**config.mk**
```make
export PLATFORM = ihp-sg13g2
export DESIGN_NAME = apb_master_arb
export DESIGN_NICKNAME = d
export VERILOG_FILES = /design/src/rtl/apb_master_arb.sv
export SDC_FILE = /design/constraint.sdc
export NUM_CORES = 1
export LEC_CHECK = 0
export BUFFER_PORTS_ARGS = -buffer_cell sg13g2_buf_4
export CORE_MARGIN = 20
export CORE_UTILIZATION = 49
export DETAILED_ROUTE_END_ITERATION = 10
export GPL_TIMING_DRIVEN = 0
export PLACE_DENSITY = 0.91
export SLEW_MARGIN = 30
export SYNTH_ARGS = -nofsm -noshare
export SYNTH_HDL_FRONTEND = slang
export SYNTH_SLANG_ARGS = --single-unit
```
**constraint.sdc**
```tcl
create_clock -name pclk -period 1.13 [get_ports pclk]
set_clock_uncertainty 0.05 [all_clocks]
set_input_delay 0.0565 -clock pclk [delete_from_list [all_inputs] [get_ports pclk]]
set_output_delay 0.0565 -clock pclk [all_outputs]
set_load 0.01 [all_outputs]
```
**src/rtl/apb_master_arb.sv**
```systemverilog
// Round-robin arbiter that shares one APB4 master port between NREQ requesters.
// Optional ACCESS-phase timeout abort is enabled by defining APB_MASTER_ARB_TIMEOUT_EN.
module apb_master_arb #(
  parameter int NREQ           = 2,
  parameter int TIMEOUT_CYCLES = 16
) (
  input  logic                 pclk,
  input  logic                 preset,
  input  logic [NREQ-1:0]      req_valid,
  output logic [NREQ-1:0]      req_ready,
  input  logic [NREQ-1:0]      req_write,
  input  logic [NREQ*16-1:0]   req_addr,
  input  logic [NREQ*32-1:0]   req_wdata,
  input  logic [NREQ*4-1:0]    req_strb,
  input  logic [NREQ*3-1:0]    req_prot,
  output logic [NREQ-1:0]      rsp_valid,
  output logic [31:0]          rsp_rdata,
  output logic                 rsp_err,
  output logic                 psel,
  output logic                 penable,
  output logic                 pwrite,
  output logic [15:0]          paddr,
  output logic [2:0]           pprot,
  output logic [31:0]          pwdata,
  output logic [3:0]           pwstrb,
  input  logic                 pready,
  input  logic [31:0]          prdata,
  input  logic                 pslverr,
  output logic                 pwakeup
);

  localparam int IW = (NREQ > 1) ? $clog2(NREQ) : 1;

  typedef enum logic [1:0] {
    ST_IDLE   = 2'd0,
    ST_SETUP  = 2'd1,
    ST_ACCESS = 2'd2
  } state_e;

  state_e          state_q,      state_d;
  logic [IW-1:0]   last_grant_q, last_grant_d;
  logic [IW-1:0]   owner_q,      owner_d;
  logic            psel_q,       psel_d;
  logic            penable_q,    penable_d;
  logic            pwrite_q,     pwrite_d;
  logic [15:0]     paddr_q,      paddr_d;
  logic [2:0]      pprot_q,      pprot_d;
  logic [31:0]     pwdata_q,     pwdata_d;
  logic [3:0]      pwstrb_q,     pwstrb_d;
  logic [NREQ-1:0] rsp_valid_q,  rsp_valid_d;
  logic [31:0]     rsp_rdata_q,  rsp_rdata_d;
  logic            rsp_err_q,    rsp_err_d;
  logic            pwakeup_q,    pwakeup_d;
`ifdef APB_MASTER_ARB_TIMEOUT_EN
  logic [7:0]      wait_cnt_q,   wait_cnt_d;
`endif

  logic [IW-1:0]   winner_s;
  logic            found_s;
  logic [NREQ-1:0] req_ready_s;

  // Requester index 'off' positions after the one just past base, wrapping at NREQ.
  function automatic logic [IW-1:0] rr_idx(input logic [IW-1:0] base, input int off);
    int t;
    t = int'(base) + 1 + off;
    if (t >= NREQ) begin
      t = t - NREQ;
    end else begin
      t = t;
    end
    return IW'(t);
  endfunction

  // Circular search for the first valid requester after the last grant.
  always_comb begin
    winner_s = '0;
    found_s  = 1'b0;
    for (int i = 0; i < NREQ; i++) begin
      if (!found_s && req_valid[rr_idx(last_grant_q, i)]) begin
        winner_s = rr_idx(last_grant_q, i);
        found_s  = 1'b1;
      end else begin
        winner_s = winner_s;
      end
    end
  end

  // Combinational accept strobe; only offered in IDLE and never during reset.
  always_comb begin
    req_ready_s = '0;
    if ((state_q == ST_IDLE) && found_s && !preset) begin
      req_ready_s[winner_s] = 1'b1;
    end else begin
      req_ready_s = '0;
    end
  end

  // Next-state and next-output computation for the transfer sequencer.
  always_comb begin
    state_d      = state_q;
    last_grant_d = last_grant_q;
    owner_d      = owner_q;
    psel_d       = psel_q;
    penable_d    = penable_q;
    pwrite_d     = pwrite_q;
    paddr_d      = paddr_q;
    pprot_d      = pprot_q;
    pwdata_d     = pwdata_q;
    pwstrb_d     = pwstrb_q;
    rsp_valid_d  = '0;
    rsp_rdata_d  = rsp_rdata_q;
    rsp_err_d    = rsp_err_q;
    pwakeup_d    = (|req_valid) || (state_q != ST_IDLE);
`ifdef APB_MASTER_ARB_TIMEOUT_EN
    wait_cnt_d   = wait_cnt_q;
`endif
    case (state_q)
      ST_IDLE: begin
        if (found_s) begin
          state_d      = ST_SETUP;
          last_grant_d = winner_s;
          owner_d      = winner_s;
          psel_d       = 1'b1;
          penable_d    = 1'b0;
          pwrite_d     = req_write[winner_s];
          paddr_d      = req_addr[winner_s*16 +: 16];
          pprot_d      = req_prot[winner_s*3 +: 3];
          // Reads never expose stale write data or strobes on the bus.
          pwdata_d     = req_write[winner_s] ? req_wdata[winner_s*32 +: 32] : 32'h0000_0000;
          pwstrb_d     = req_write[winner_s] ? req_strb[winner_s*4 +: 4] : 4'h0;
        end else begin
          psel_d       = 1'b0;
          penable_d    = 1'b0;
        end
      end
      ST_SETUP: begin
        state_d   = ST_ACCESS;
        penable_d = 1'b1;
`ifdef APB_MASTER_ARB_TIMEOUT_EN
        wait_cnt_d = 8'd0;
`endif
      end
      ST_ACCESS: begin
        if (pready) begin
          state_d              = ST_IDLE;
          psel_d               = 1'b0;
          penable_d            = 1'b0;
          rsp_valid_d[owner_q] = 1'b1;
          rsp_rdata_d          = pwrite_q ? 32'h0000_0000 : prdata;
          rsp_err_d            = pslverr;
        end else begin
`ifdef APB_MASTER_ARB_TIMEOUT_EN
          // Abort on the edge where the wait count would reach TIMEOUT_CYCLES.
          if (wait_cnt_q == 8'(TIMEOUT_CYCLES - 1)) begin
            state_d              = ST_IDLE;
            psel_d               = 1'b0;
            penable_d            = 1'b0;
            rsp_valid_d[owner_q] = 1'b1;
            rsp_rdata_d          = 32'h0000_0000;
            rsp_err_d            = 1'b1;
          end else begin
            wait_cnt_d           = wait_cnt_q + 8'd1;
          end
`else
          state_d = ST_ACCESS;
`endif
        end
      end
      default: begin
        state_d   = ST_IDLE;
        psel_d    = 1'b0;
        penable_d = 1'b0;
      end
    endcase
  end

  // State and registered outputs with synchronous reset.
  always_ff @(posedge pclk) begin
    if (preset) begin
      state_q      <= ST_IDLE;
      last_grant_q <= IW'(NREQ - 1);
      owner_q      <= '0;
      psel_q       <= 1'b0;
      penable_q    <= 1'b0;
      pwrite_q     <= 1'b0;
      paddr_q      <= 16'h0000;
      pprot_q      <= 3'b000;
      pwdata_q     <= 32'h0000_0000;
      pwstrb_q     <= 4'h0;
      rsp_valid_q  <= '0;
      rsp_rdata_q  <= 32'h0000_0000;
      rsp_err_q    <= 1'b0;
      pwakeup_q    <= 1'b0;
`ifdef APB_MASTER_ARB_TIMEOUT_EN
      wait_cnt_q   <= 8'd0;
`endif
    end else begin
      state_q      <= state_d;
      last_grant_q <= last_grant_d;
      owner_q      <= owner_d;
      psel_q       <= psel_d;
      penable_q    <= penable_d;
      pwrite_q     <= pwrite_d;
      paddr_q      <= paddr_d;
      pprot_q      <= pprot_d;
      pwdata_q     <= pwdata_d;
      pwstrb_q     <= pwstrb_d;
      rsp_valid_q  <= rsp_valid_d;
      rsp_rdata_q  <= rsp_rdata_d;
      rsp_err_q    <= rsp_err_d;
      pwakeup_q    <= pwakeup_d;
`ifdef APB_MASTER_ARB_TIMEOUT_EN
      wait_cnt_q   <= wait_cnt_d;
`endif
    end
  end

  assign req_ready = req_ready_s;
  assign rsp_valid = rsp_valid_q;
  assign rsp_rdata = rsp_rdata_q;
  assign rsp_err   = rsp_err_q;
  assign psel      = psel_q;
  assign penable   = penable_q;
  assign pwrite    = pwrite_q;
  assign paddr     = paddr_q;
  assign pprot     = pprot_q;
  assign pwdata    = pwdata_q;
  assign pwstrb    = pwstrb_q;
  assign pwakeup   = pwakeup_q;

endmodule

```
==> impl_metrics.toml, run 1 <==
[yosys]
synth_compound_area_share_pct = 17.28
ys_types = 26
synth_area_leader_cell = "dfrbpq_1"
synth.top_cell.area_share_pct = 53.18
post_synth_xor_area_fraction_pct = 0
synth_area_per_cell_um2 = 16.88
synth_comb_area_leader = "compound AO/OA/AOI/OAI gates"
ys_warn_count = 1
synthesis.area_um2 = 9028
synth_commonest_cells = "110 x nand2_1, 108 x o21ai_1, 98 x dfrbpq_1"
netlist_instances = 535
yosysMostFrequentCell = "nand2_1"
ys_ff_latch = 98
seq_area_frac_synth_pct = 53.18
synth-simple-area-share_pct = 13.75
synth_area_leaders = "dfrbpq_1 53%, o21ai_1 11%, nand2_1 8.8%"
synthMuxAreaShare_pct = 7.235
ys.flop_type = "dfrbpq_1"

[die]
die_width_um = 175.7
initial_core_util_pct = 50.42
die_y_um = 175.7
rows = 35
num_io_pins = 246

[place]
io_buffers = 241
placed_cells = 916
dp_slack_ns = -0.3462
dp_hpwl_um = 22180
gp_congestion = 0.6219
postPlaceCellArea_um2 = 13540

[clocking]
root_buffer = "buf_4"
ctsHtreeMaxLevel = 4
cts_sinks = 98
cts.path.max_buffers = 2
cts_inserted_buffers = 17

[outcome]
failing_step = "global routing (5_1_grt)"
outcome = "stopped before the end"
error_line = "[ERROR DPL-0038] Utilization greater than 100%, impossible to legalize"

[timing]
worst_endpoint_kind = "top-level output"
postGrtWorstEndpoint = "req_ready[1]"

[grt]
grt_max_degree = 17
per-stage QoR:
stage	setup TNS, ns	hold slack (ns)
after global placement	0	0.1776
after CTS	-0.06080	0.005015
after floorplan	0	0.1121
after detailed placement	-17.98	0.1440
timing repair:
action / CTS
hold buffers: 151
setup buffers: 10
hold endpoints to repair: 93
pin swaps: 3
resized for setup: 58
setup endpoints to repair: 84
cell families after synthesis:
logic type,Yosys count
other,1
buffers and inverters,80
muxes,36
and+or+nand+nor,149
DFF,98
AOI/OAI and AO/OA,171
==> inputs of run 2 (changes only) <==
--- a/config.mk
+++ b/config.mk
@@ -7,10 +7,10 @@
 export LEC_CHECK = 0
 export BUFFER_PORTS_ARGS = -buffer_cell sg13g2_buf_4
 export CORE_MARGIN = 20
-export CORE_UTILIZATION = 49
+export CORE_UTILIZATION = 40
 export DETAILED_ROUTE_END_ITERATION = 10
 export GPL_TIMING_DRIVEN = 0
-export PLACE_DENSITY = 0.91
+export PLACE_DENSITY_LB_ADDON = 0.15
 export SLEW_MARGIN = 30
 export SYNTH_ARGS = -nofsm -noshare
 export SYNTH_HDL_FRONTEND = slang
==> impl_metrics.toml, run 2 <==
[outcome]
outcome = "finished with violations"
violations = "fanout limit"

[grt]
grt_pass1_wl_um = 45120
grt_pass1_vias = 5983
antenna_found_initial = 0
grt_max_degree = 17
grt_remaining_overflow = 0
grt_usage_pct = 11.10

[power]
max-vdd-ir-drop_mv = 16.36
power_uw = 10450
power_leakage_uw = 0.5092
pwr_density_cell_nw_per_um2 = 603.7

[finish]
final_cell_mix = "247 x buf_4, 136 x dlygate4sd3_1, 109 x nand2_1"
final_core_util_pct = 78.42
nets = 1235
syn_to_final_growth_pct = 91.76
diodes = 0
final_common_cell = "buf_4"
drive_above_1_share_pct = 31.18

[clocking]
cts_tree = "built"
cts_sinks = 98
ctsHtreeMaxLevel = 4
clkTransAtPathRegs_ns = 0.03
cts_inserted_buffers = 17
clock_latency_ns = 0.30
root_buffer = "buf_8"
cts.path.max_buffers = 2

[yosys]
netlist_instances = 535
ys.flop_type = "dfrbpq_1"
synth.top_cell.area_share_pct = 53.18
synth_area_per_cell_um2 = 16.88
synth_commonest_cells = "110 x nand2_1, 108 x o21ai_1, 98 x dfrbpq_1"
yosysMostFrequentCell = "nand2_1"
synthesis.area_um2 = 9028
synth_area_leader_cell = "dfrbpq_1"
ys_warn_count = 1
synth_area_leaders = "dfrbpq_1 53%, o21ai_1 11%, nand2_1 8.8%"
ys_types = 26
ys_ff_latch = 98
seq_area_frac_synth_pct = 53.18

[min_path]
min_path_type = "primary input to register"
hp-start = "req_addr[16]"
hold_end = "paddr[0]"
hold_depth = 4

[timing]
hold_slack_ns = 0.008138
grt_setup_unrepaired = "true"
setup_viol = 0
hold_viol = 0
period_share_pct = 99.24
fin_crit_ns = 1.121
drv_slew = 0
tightest_slew_ns = 0.1985
fanout_violations = 1
max_clock_freq_mhz = 891.7
tns_ns = 0
slew_headroom_pct = 92.08

[critical_path]
r2r_cells = 9
critical_path_class = "register to register"
endpoint_kind = "register"
worstReg2RegEnd = "pwdata[18]"
r2r-start = "state_q[1]"
crit_required_ns = 1.24
critPathMaxFanout = 8
worst_setup_path_start_kind = "register"
worstPathArrival_ns = 1.23
worst-r2r-setup-slack_ns = 0.009

[die]
initial_core_util_pct = 40.89
num_io_pins = 246
core-area_um2 = 22080
dieArea_um2 = 36190
rows = 39
die_width_um = 190.2
die_y_um = 190.2
well_tap_count = 0

[routing]
drt_iter0_drc = 402
drc = 0
dr_total_vias = 5822
viasPerCell = 5.307
first_pass_iters = 5
drt-wirelength-per-cell_um = 28.23
routed_wl_um = 30970
route.antenna.remaining_nets = 0

[place]
io_buffers = 241
gp_congestion = 0.6021
dp_hpwl_um = 21820

[job]
max_cap_violations = 0
[run 2: cell counts after synthesis]
No cell type changed its count.
[run 2: worst max-delay path by stage]
| stage | startpoint | to | slack [ns] |
|---|---|---|---|
| after CTS | state_q[1] | rsp_rdata[16] | 0.001 |
| after global routing | state_q[1] | pwdata[15] | -0.06 |
| final | state_q[1] | pwdata[18] | 0.009 |
| after detailed placement | state_q[0] | pwdata[8] | -0.38 |
| after floorplan | state_q[1] | rsp_rdata[10] | 0.16 |
| after global placement | last_grant_q | pwdata[20] | 0.04 |
[run 2: cell families after synthesis]
| group | after synthesis | share of synthesized area (%) |
|---|---|---|
| AND/OR/NAND/NOR | 149 | 13.75 |
| AO/OA/AOI/OAI | 171 | 17.28 |
| buffers and inverters | 80 | 8.481 |
| multiplexers | 36 | 7.235 |
| flip-flops | 98 | 53.18 |
| other | 1 | 0.08039 |
[run 2: through the flow]
stage          instance area (µm²)  std cells  setup WS, ns
3_5_place_dp                 13540        916       -0.3838
3_3_place_gp                 13230        873       0.04147
2_1_floorplan                 9732        632        0.1573
6_report                     17310       1097      0.008588
5_1_grt                      17310       1097      -0.05534
4_1_cts                      16830       1085      0.001179
[run 2: what timing repair did]
item | CTS | global route
pin swaps | 3 | 12
gates resized for setup | 48 | 48
endpoints found under the hold margin | 93 | 1
setup buffers | 4 | 12
hold buffers | 136 | 1
setup endpoints to repair | 84 | 72
[run 2: worst max-delay path, cell delays in order (launching register included)]
cell	delay, ns
dfrbpq_2	0.19
nor2_2	0.08
nor2b_2	0.14
buf_8	0.09
buf_16	0.07
buf_16	0.07
buf_16	0.07
buf_16	0.06
o21ai_1	0.08
a21oi_1	0.08
[run 2: per-layer routing]
layer,GRT usage [%],part of all wire [%],wire [µm],vias to the layer above
Metal5,0,0,0,-
Metal4,0.6308,5.3,1641,0
Metal3,15.40,40,12370,221
Metal2,30.18,55,16960,2708
Metal1,-,-,-,2893
[run 2: power breakdown]
group	total [µW]	switching, µW	internal [µW]
Clock	3220	1070	2160
Combinational	2070	811	1260
Sequential	5160	111	5050
[run 2: final cells by class]
cell class / count / area (µm²)
tie cells: 98 / 711.2
repair buffers: 436 / 6612
flip-flops and latches: 98 / 4806
multi-input cells: 356 / 3505
plain buffers: 45 / 671.3
clock buffers: 17 / 749.3
inverters: 33 / 181.4
clock inverters: 14 / 76.20
fillers: 822 / 4765
(Power assumes the default switching activity.)
==> inputs of run 3 (changes only) <==
--- a/config.mk
+++ b/config.mk
@@ -5,13 +5,14 @@
 export SDC_FILE = /design/constraint.sdc
 export NUM_CORES = 1
 export LEC_CHECK = 0
+export ABC_AREA = 1
 export BUFFER_PORTS_ARGS = -buffer_cell sg13g2_buf_4
 export CORE_MARGIN = 20
 export CORE_UTILIZATION = 40
 export DETAILED_ROUTE_END_ITERATION = 10
 export GPL_TIMING_DRIVEN = 0
 export PLACE_DENSITY_LB_ADDON = 0.15
-export SLEW_MARGIN = 30
+export SLEW_MARGIN = 15
 export SYNTH_ARGS = -nofsm -noshare
 export SYNTH_HDL_FRONTEND = slang
 export SYNTH_SLANG_ARGS = --single-unit
==> impl_metrics.toml, run 3 <==
[outcome]
outcome = "finished with violations"
violations = "fanout limit, setup timing"

[grt]
antenna_found_initial = 0
grt_pass1_vias = 6304
grt_remaining_overflow = 0
grt_usage_pct = 11.16
grt_max_degree = 17
grt_pass1_wl_um = 47710

[finish]
fillers = 894
diodes = 0
final_common_cell = "buf_4"
final_cell_mix = "261 x buf_4, 148 x dlygate4sd3_1, 135 x nand2_1"
final_area_um2 = 18300
syn_to_final_growth_pct = 89.34
multi_input_area_um2 = 3961
final_core_util_pct = 78.07
drive_above_1_share_pct = 35.34
regArea_um2 = 4805
nets = 1352

[timing]
layout_setup_ws_ns = -0.02975
period_share_pct = 102.6
grt_setup_unrepaired = "true"
setup_viol = 2
fin_crit_ns = 1.160
fanout_violations = 1
hold_viol = 0
slew_headroom_pct = 90.54
max_clock_freq_mhz = 862.3
drv_slew = 0
tightest_slew_ns = 0.2371

[clocking]
cts_inserted_buffers = 17
ctsHtreeMaxLevel = 4
clock_latency_ns = 0.30
clkTransAtPathRegs_ns = 0.03
root_buffer = "buf_8"
cts_sinks = 98
cts_tree = "built"
cts.path.max_buffers = 2

[critical_path]
critPathMaxFanout = 4
worst-r2r-setup-slack_ns = -0.01
crit_buf_inv = 2
worst_setup_path_start_kind = "register"
cp_num_cells = 6
r2r-start = "last_grant_q"
crit_required_ns = 1.02
path_delay_family = "simple AND/OR/NAND/NOR gates"
crit_slowest_cell = "dfrbpq_2"
r2r_cells = 9
max_stage_delay_ns = 0.19
crit_top_cell = "nor2_2"
worstReg2RegEnd = "pwdata[10]"
critical_path_class = "register to output port"
path_cells = "nor2_2 -> o21ai_1 -> nor2_2 -> inv_2 -> nor2_2 -> buf_8"
worstPathArrival_ns = 1.05
endpoint_kind = "output port"

[yosys]
synthesis.area_um2 = 9665
synth_area_per_cell_um2 = 15.46
synth_area_leaders = "dfrbpq_1 50%, nand2_1 11%, nand3_1 10%"
synth_area_leader_cell = "dfrbpq_1"
netlist_instances = 625
seq_area_frac_synth_pct = 49.67
ys.flop_type = "dfrbpq_1"
synth.top_cell.area_share_pct = 49.67
synth_commonest_cells = "142 x nand2_1, 108 x nand3_1, 98 x dfrbpq_1"
ys_warn_count = 1
ys_ff_latch = 98
ys_types = 22
yosysMostFrequentCell = "nand2_1"

[place]
io_buffers = 243
gp_congestion = 0.6000
dp_hpwl_um = 22020
postPlaceCellArea_um2 = 14240

[power]
p_sw_share_pct = 19.43
max-vdd-ir-drop_mv = 16.52
switchingPower_uw = 2025
p_comb_share_pct = 20.4
power_frac_clock_pct = 31.2
power_uw = 10420
p_seq_share_pct = 48.4
p_int_uw = 8398
pwr_density_cell_nw_per_um2 = 569.6
power_leakage_uw = 0.5446

[die]
die_width_um = 195.4
rows = 40
num_io_pins = 246
initial_core_util_pct = 41.23
well_tap_count = 0
die_y_um = 195.4
dieArea_um2 = 38200
core-area_um2 = 23440

[routing]
routed_wl_um = 32750
dr_total_vias = 6334
first_pass_iters = 5
drt_iter0_drc = 411
route.antenna.remaining_nets = 0
drc = 0
drt-wirelength-per-cell_um = 26.98
viasPerCell = 5.217

[min_path]
hold_depth = 5
hp-start = "req_addr[21]"
min_path_type = "primary input to register"
hold_end = "paddr[5]"

[job]
max_cap_violations = 0
## run 3: cell types whose count changed after synthesis, sizes merged, moves of 2 or more
cell and delta:
nand2b +15, nand2 +94, mux2 -36, nand3 +106, o21ai -71, dlygate4sd1 +2
nor2 +8, a21oi -3, buf +2, nand3b -21, and2 -2, nor2b -2
## run 3: metal layers
metal | vias to the layer above | global-route usage, % | wire length, µm
Metal1 | 3186 | - | -
Metal2 | 2924 | 31.02 | 18560
Metal3 | 224 | 15.23 | 12680
Metal4 | 0 | 0.2899 | 1514
Metal5 | - | 0 | 0
## run 3: kinds of logic (layout without fill, tap and decap cells)
group	Yosys count	after routing	synth area share, %
AO/OA/AOI/OAI	96	96	9.180
flip-flops	98	98	49.67
AND/OR/NAND/NOR	345	345	30.99
other	1	98	0.07509
buffers and inverters	85	577	10.08
## run 3: through the flow
stage / cells / worst slack [ns] / setup TNS (ns) / hold WS (ns)
floorplan: 722 / 0.1847 / 0 / 0.1233
global placement: 965 / 0.08501 / 0 / 0.1893
detailed placement: 1013 / -0.5418 / -19.29 / 0.1894
CTS: 1201 / -0.02852 / -0.3318 / 0.002399
global route: 1214 / -0.1078 / -0.8185 / 0.02333
finish: 1214 / -0.02975 / -0.03900 / 0.01638
## run 3: layout make-up
| class | instances | share of cell area (%) |
|---|---|---|
| repair buffers | 461 | 38.14 |
| flip-flops and latches | 98 | 26.25 |
| multi-input cells | 441 | 21.64 |
| plain buffers | 51 | 4.452 |
| clock buffers | 17 | 4.095 |
| tie cells | 98 | 3.887 |
| inverters | 34 | 1.110 |
| clock inverters | 14 | 0.4164 |
## run 3: worst max-delay path by stage
stage / slack, ns / from / to
6_report: -0.03 / state_q[1] / req_ready[0]
5_1_grt: -0.11 / state_q[1] / req_ready[0]
4_1_cts: -0.03 / state_q[0] / req_ready[0]
3_5_place_dp: -0.54 / state_q[1] / pwdata[15]
3_3_place_gp: 0.09 / state_q[1] / pwdata[9]
2_1_floorplan: 0.18 / state_q[1] / pwdata[13]
## run 3: worst register-to-register path: cells and delay by family, from the launching register on
kind | cells | stage delay, ns
and+or+nand+nor | 5 | 0.35
buffers and inverters | 3 | 0.33
DFF | 1 | 0.19
AOI/OAI and AO/OA | 1 | 0.11
## run 3: power by group through the flow
| stage | Combinational (µW) | Clock, µW | Sequential, µW |
|---|---|---|---|
| CTS | 1940 | 3300 | 5040 |
| finish | 2130 | 3260 | 5040 |
| global placement | 1390 | 0 | 5080 |
| global route | 2260 | 3440 | 5060 |
| detailed placement | 1470 | 0 | 5080 |
| floorplan | 671 | 0 | 5100 |
## run 3: timing repair
| item | CTS | global route |
|---|---|---|
| endpoints found under the hold margin | 94 | 4 |
| resized for setup | 57 | 53 |
| setup buffers | 9 | 13 |
| hold buffers | 148 | 1 |
| setup endpoints to repair | 80 | 79 |
| pin swaps | 7 | 23 |
==> inputs of run 4 (changes only) <==
--- a/config.mk
+++ b/config.mk
@@ -11,6 +11,7 @@
 export CORE_UTILIZATION = 40
 export DETAILED_ROUTE_END_ITERATION = 10
 export GPL_TIMING_DRIVEN = 0
+export HOLD_SLACK_MARGIN = 0.02
 export PLACE_DENSITY_LB_ADDON = 0.15
 export SLEW_MARGIN = 15
 export SYNTH_ARGS = -nofsm -noshare
==> impl_metrics.toml, run 4 (synthesis results as in run 3) <==
[critical_path]
crit_top_cell = "nor2_2"
worstReg2RegEnd = "pwdata[10]"
endpoint_kind = "output port"
crit_end = "req_ready[0]"
crit_slowest_cell = "dfrbpq_2"
path_cells = "nor2_2 -> o21ai_1 -> nor2_2 -> inv_2 -> nor2_2 -> buf_8"
critical_path_class = "register to output port"
worst_setup_path_start_kind = "register"
max_stage_delay_ns = 0.19
crit_start = "state_q[1]"
worst-r2r-setup-slack_ns = 0
worstPathArrival_ns = 1.05
r2r-start = "last_grant_q"
critPathMaxFanout = 4
r2r_cells = 9
crit_required_ns = 1.02

[clocking]
clock_latency_ns = 0.30
clkTransAtPathRegs_ns = 0.03
cts.path.max_buffers = 2
cts_tree = "built"
root_buffer = "buf_8"
cts_inserted_buffers = 17
cts_sinks = 98
ctsHtreeMaxLevel = 4

[finish]
diodes = 0
syn_to_final_growth_pct = 90.46
final_common_cell = "buf_4"
final_cell_mix = "260 x buf_4, 153 x dlygate4sd3_1, 134 x nand2_1"
nets = 1359
drive_above_1_share_pct = 35.22
instances_no_fill = 1221

[routing]
drt-wirelength-per-cell_um = 27.12
routed_wl_um = 33120
first_pass_iters = 5
drc = 0
dr_total_vias = 6381
drt_iter0_drc = 464
route.antenna.remaining_nets = 0
viasPerCell = 5.226

[job]
max_cap_violations = 0

[timing]
hold_viol = 0
period_share_pct = 102.1
tightest_slew_ns = 0.2400
hold_slack_ns = 0.06600
fin_crit_ns = 1.153
slew_headroom_pct = 90.43
max_clock_freq_mhz = 867.1
setup_viol = 1
layout_setup_ws_ns = -0.02324
fanout_violations = 1
grt_setup_unrepaired = "true"
drv_slew = 0

[die]
core-area_um2 = 23440
well_tap_count = 0
rows = 40
initial_core_util_pct = 41.23
die_width_um = 195.4
die_y_um = 195.4
num_io_pins = 246
dieArea_um2 = 38200

[grt]
grt_pass1_vias = 6331
grt_max_degree = 17
antenna_found_initial = 0
grt_remaining_overflow = 0
grt_pass1_wl_um = 48050
grt_usage_pct = 11.25

[place]
placed_cells = 1013
io_buffers = 243
gp_congestion = 0.6000
dp_hpwl_um = 22020

[power]
pwr_density_cell_nw_per_um2 = 567.1
max-vdd-ir-drop_mv = 14.40
power_leakage_uw = 0.5397

[min_path]
min_path_type = "primary input to register"

[outcome]
outcome = "finished with violations"
violations = "fanout limit, setup timing"
-- run 4: area by class of cell --
| class | count | area [µm²] |
|---|---|---|
| Timing Repair Buffer | 468 | 7085 |
| Fill cell | 887 | 5033 |
| Sequential cell | 98 | 4805 |
| Multi-Input combinational cell | 441 | 3964 |
| Buffer | 51 | 814.7 |
| Clock buffer | 17 | 749.3 |
| Tie cell | 98 | 711.2 |
| Inverter | 34 | 203.2 |
| Clock inverter | 14 | 76.20 |
-- run 4: worst min-delay path by stage --
stage                         end  slack (ns)  cells past startpoint          from
finish                   paddr[2]        0.07                      4        preset
global route            paddr[11]        0.06                      5  req_addr[27]
CTS                     paddr[11]        0.02                      5  req_addr[27]
detailed placement  rsp_rdata[23]        0.19                      3    prdata[23]
global placement    rsp_rdata[30]        0.19                      3    prdata[30]
floorplan            rsp_rdata[0]        0.12                      2     prdata[0]
-- run 4: through the flow --
step                      total power (µW)  setup WS [ns]  setup TNS (ns)  cell area (µm²)  util (%)
after floorplan                       5776         0.1847               0            10370         -
after global placement                6467        0.08501               0            13900     59.28
after detailed placement              6551        -0.5418          -19.29            14240     60.77
after CTS                            10300       -0.02852         -0.4196            17960     76.61
after global routing                 10780       -0.09712         -0.8046            18410     78.53
final                                10440       -0.02324        -0.02324            18410     78.53
-- run 4: repair_timing --
item                                    CTS  global route
hold buffers                            154             0
setup buffers                             9            15
endpoints found under the hold margin    94             0
gates cloned                              0             0
endpoints found under the setup margin   80            79
gates resized for setup                  57            55
pin swaps                                 7            24
-- run 4: where the power goes --
| group | switching [µW] | internal [µW] |
|---|---|---|
| sequential | 77.1 | 4970 |
| clock | 1090 | 2160 |
| combinational | 854 | 1290 |
-- run 4: routing by layer --
layer | part of all wire (%) | GRT usage, % | vias to the layer above | routed length [µm]
Metal1 | - | - | 3203 | -
Metal2 | 56 | 31.19 | 2955 | 18660
Metal3 | 39 | 15.35 | 223 | 12770
Metal4 | 5.1 | 0.3827 | 0 | 1688
Metal5 | 0 | 0 | - | 0
-- run 4: critical path: cells and delay by family, from the launching register on --
kind | cells | cell delay (ns)
compound gates | 1 | 0.10
buf+inv | 2 | 0.14
flops | 1 | 0.19
simple gates | 3 | 0.30
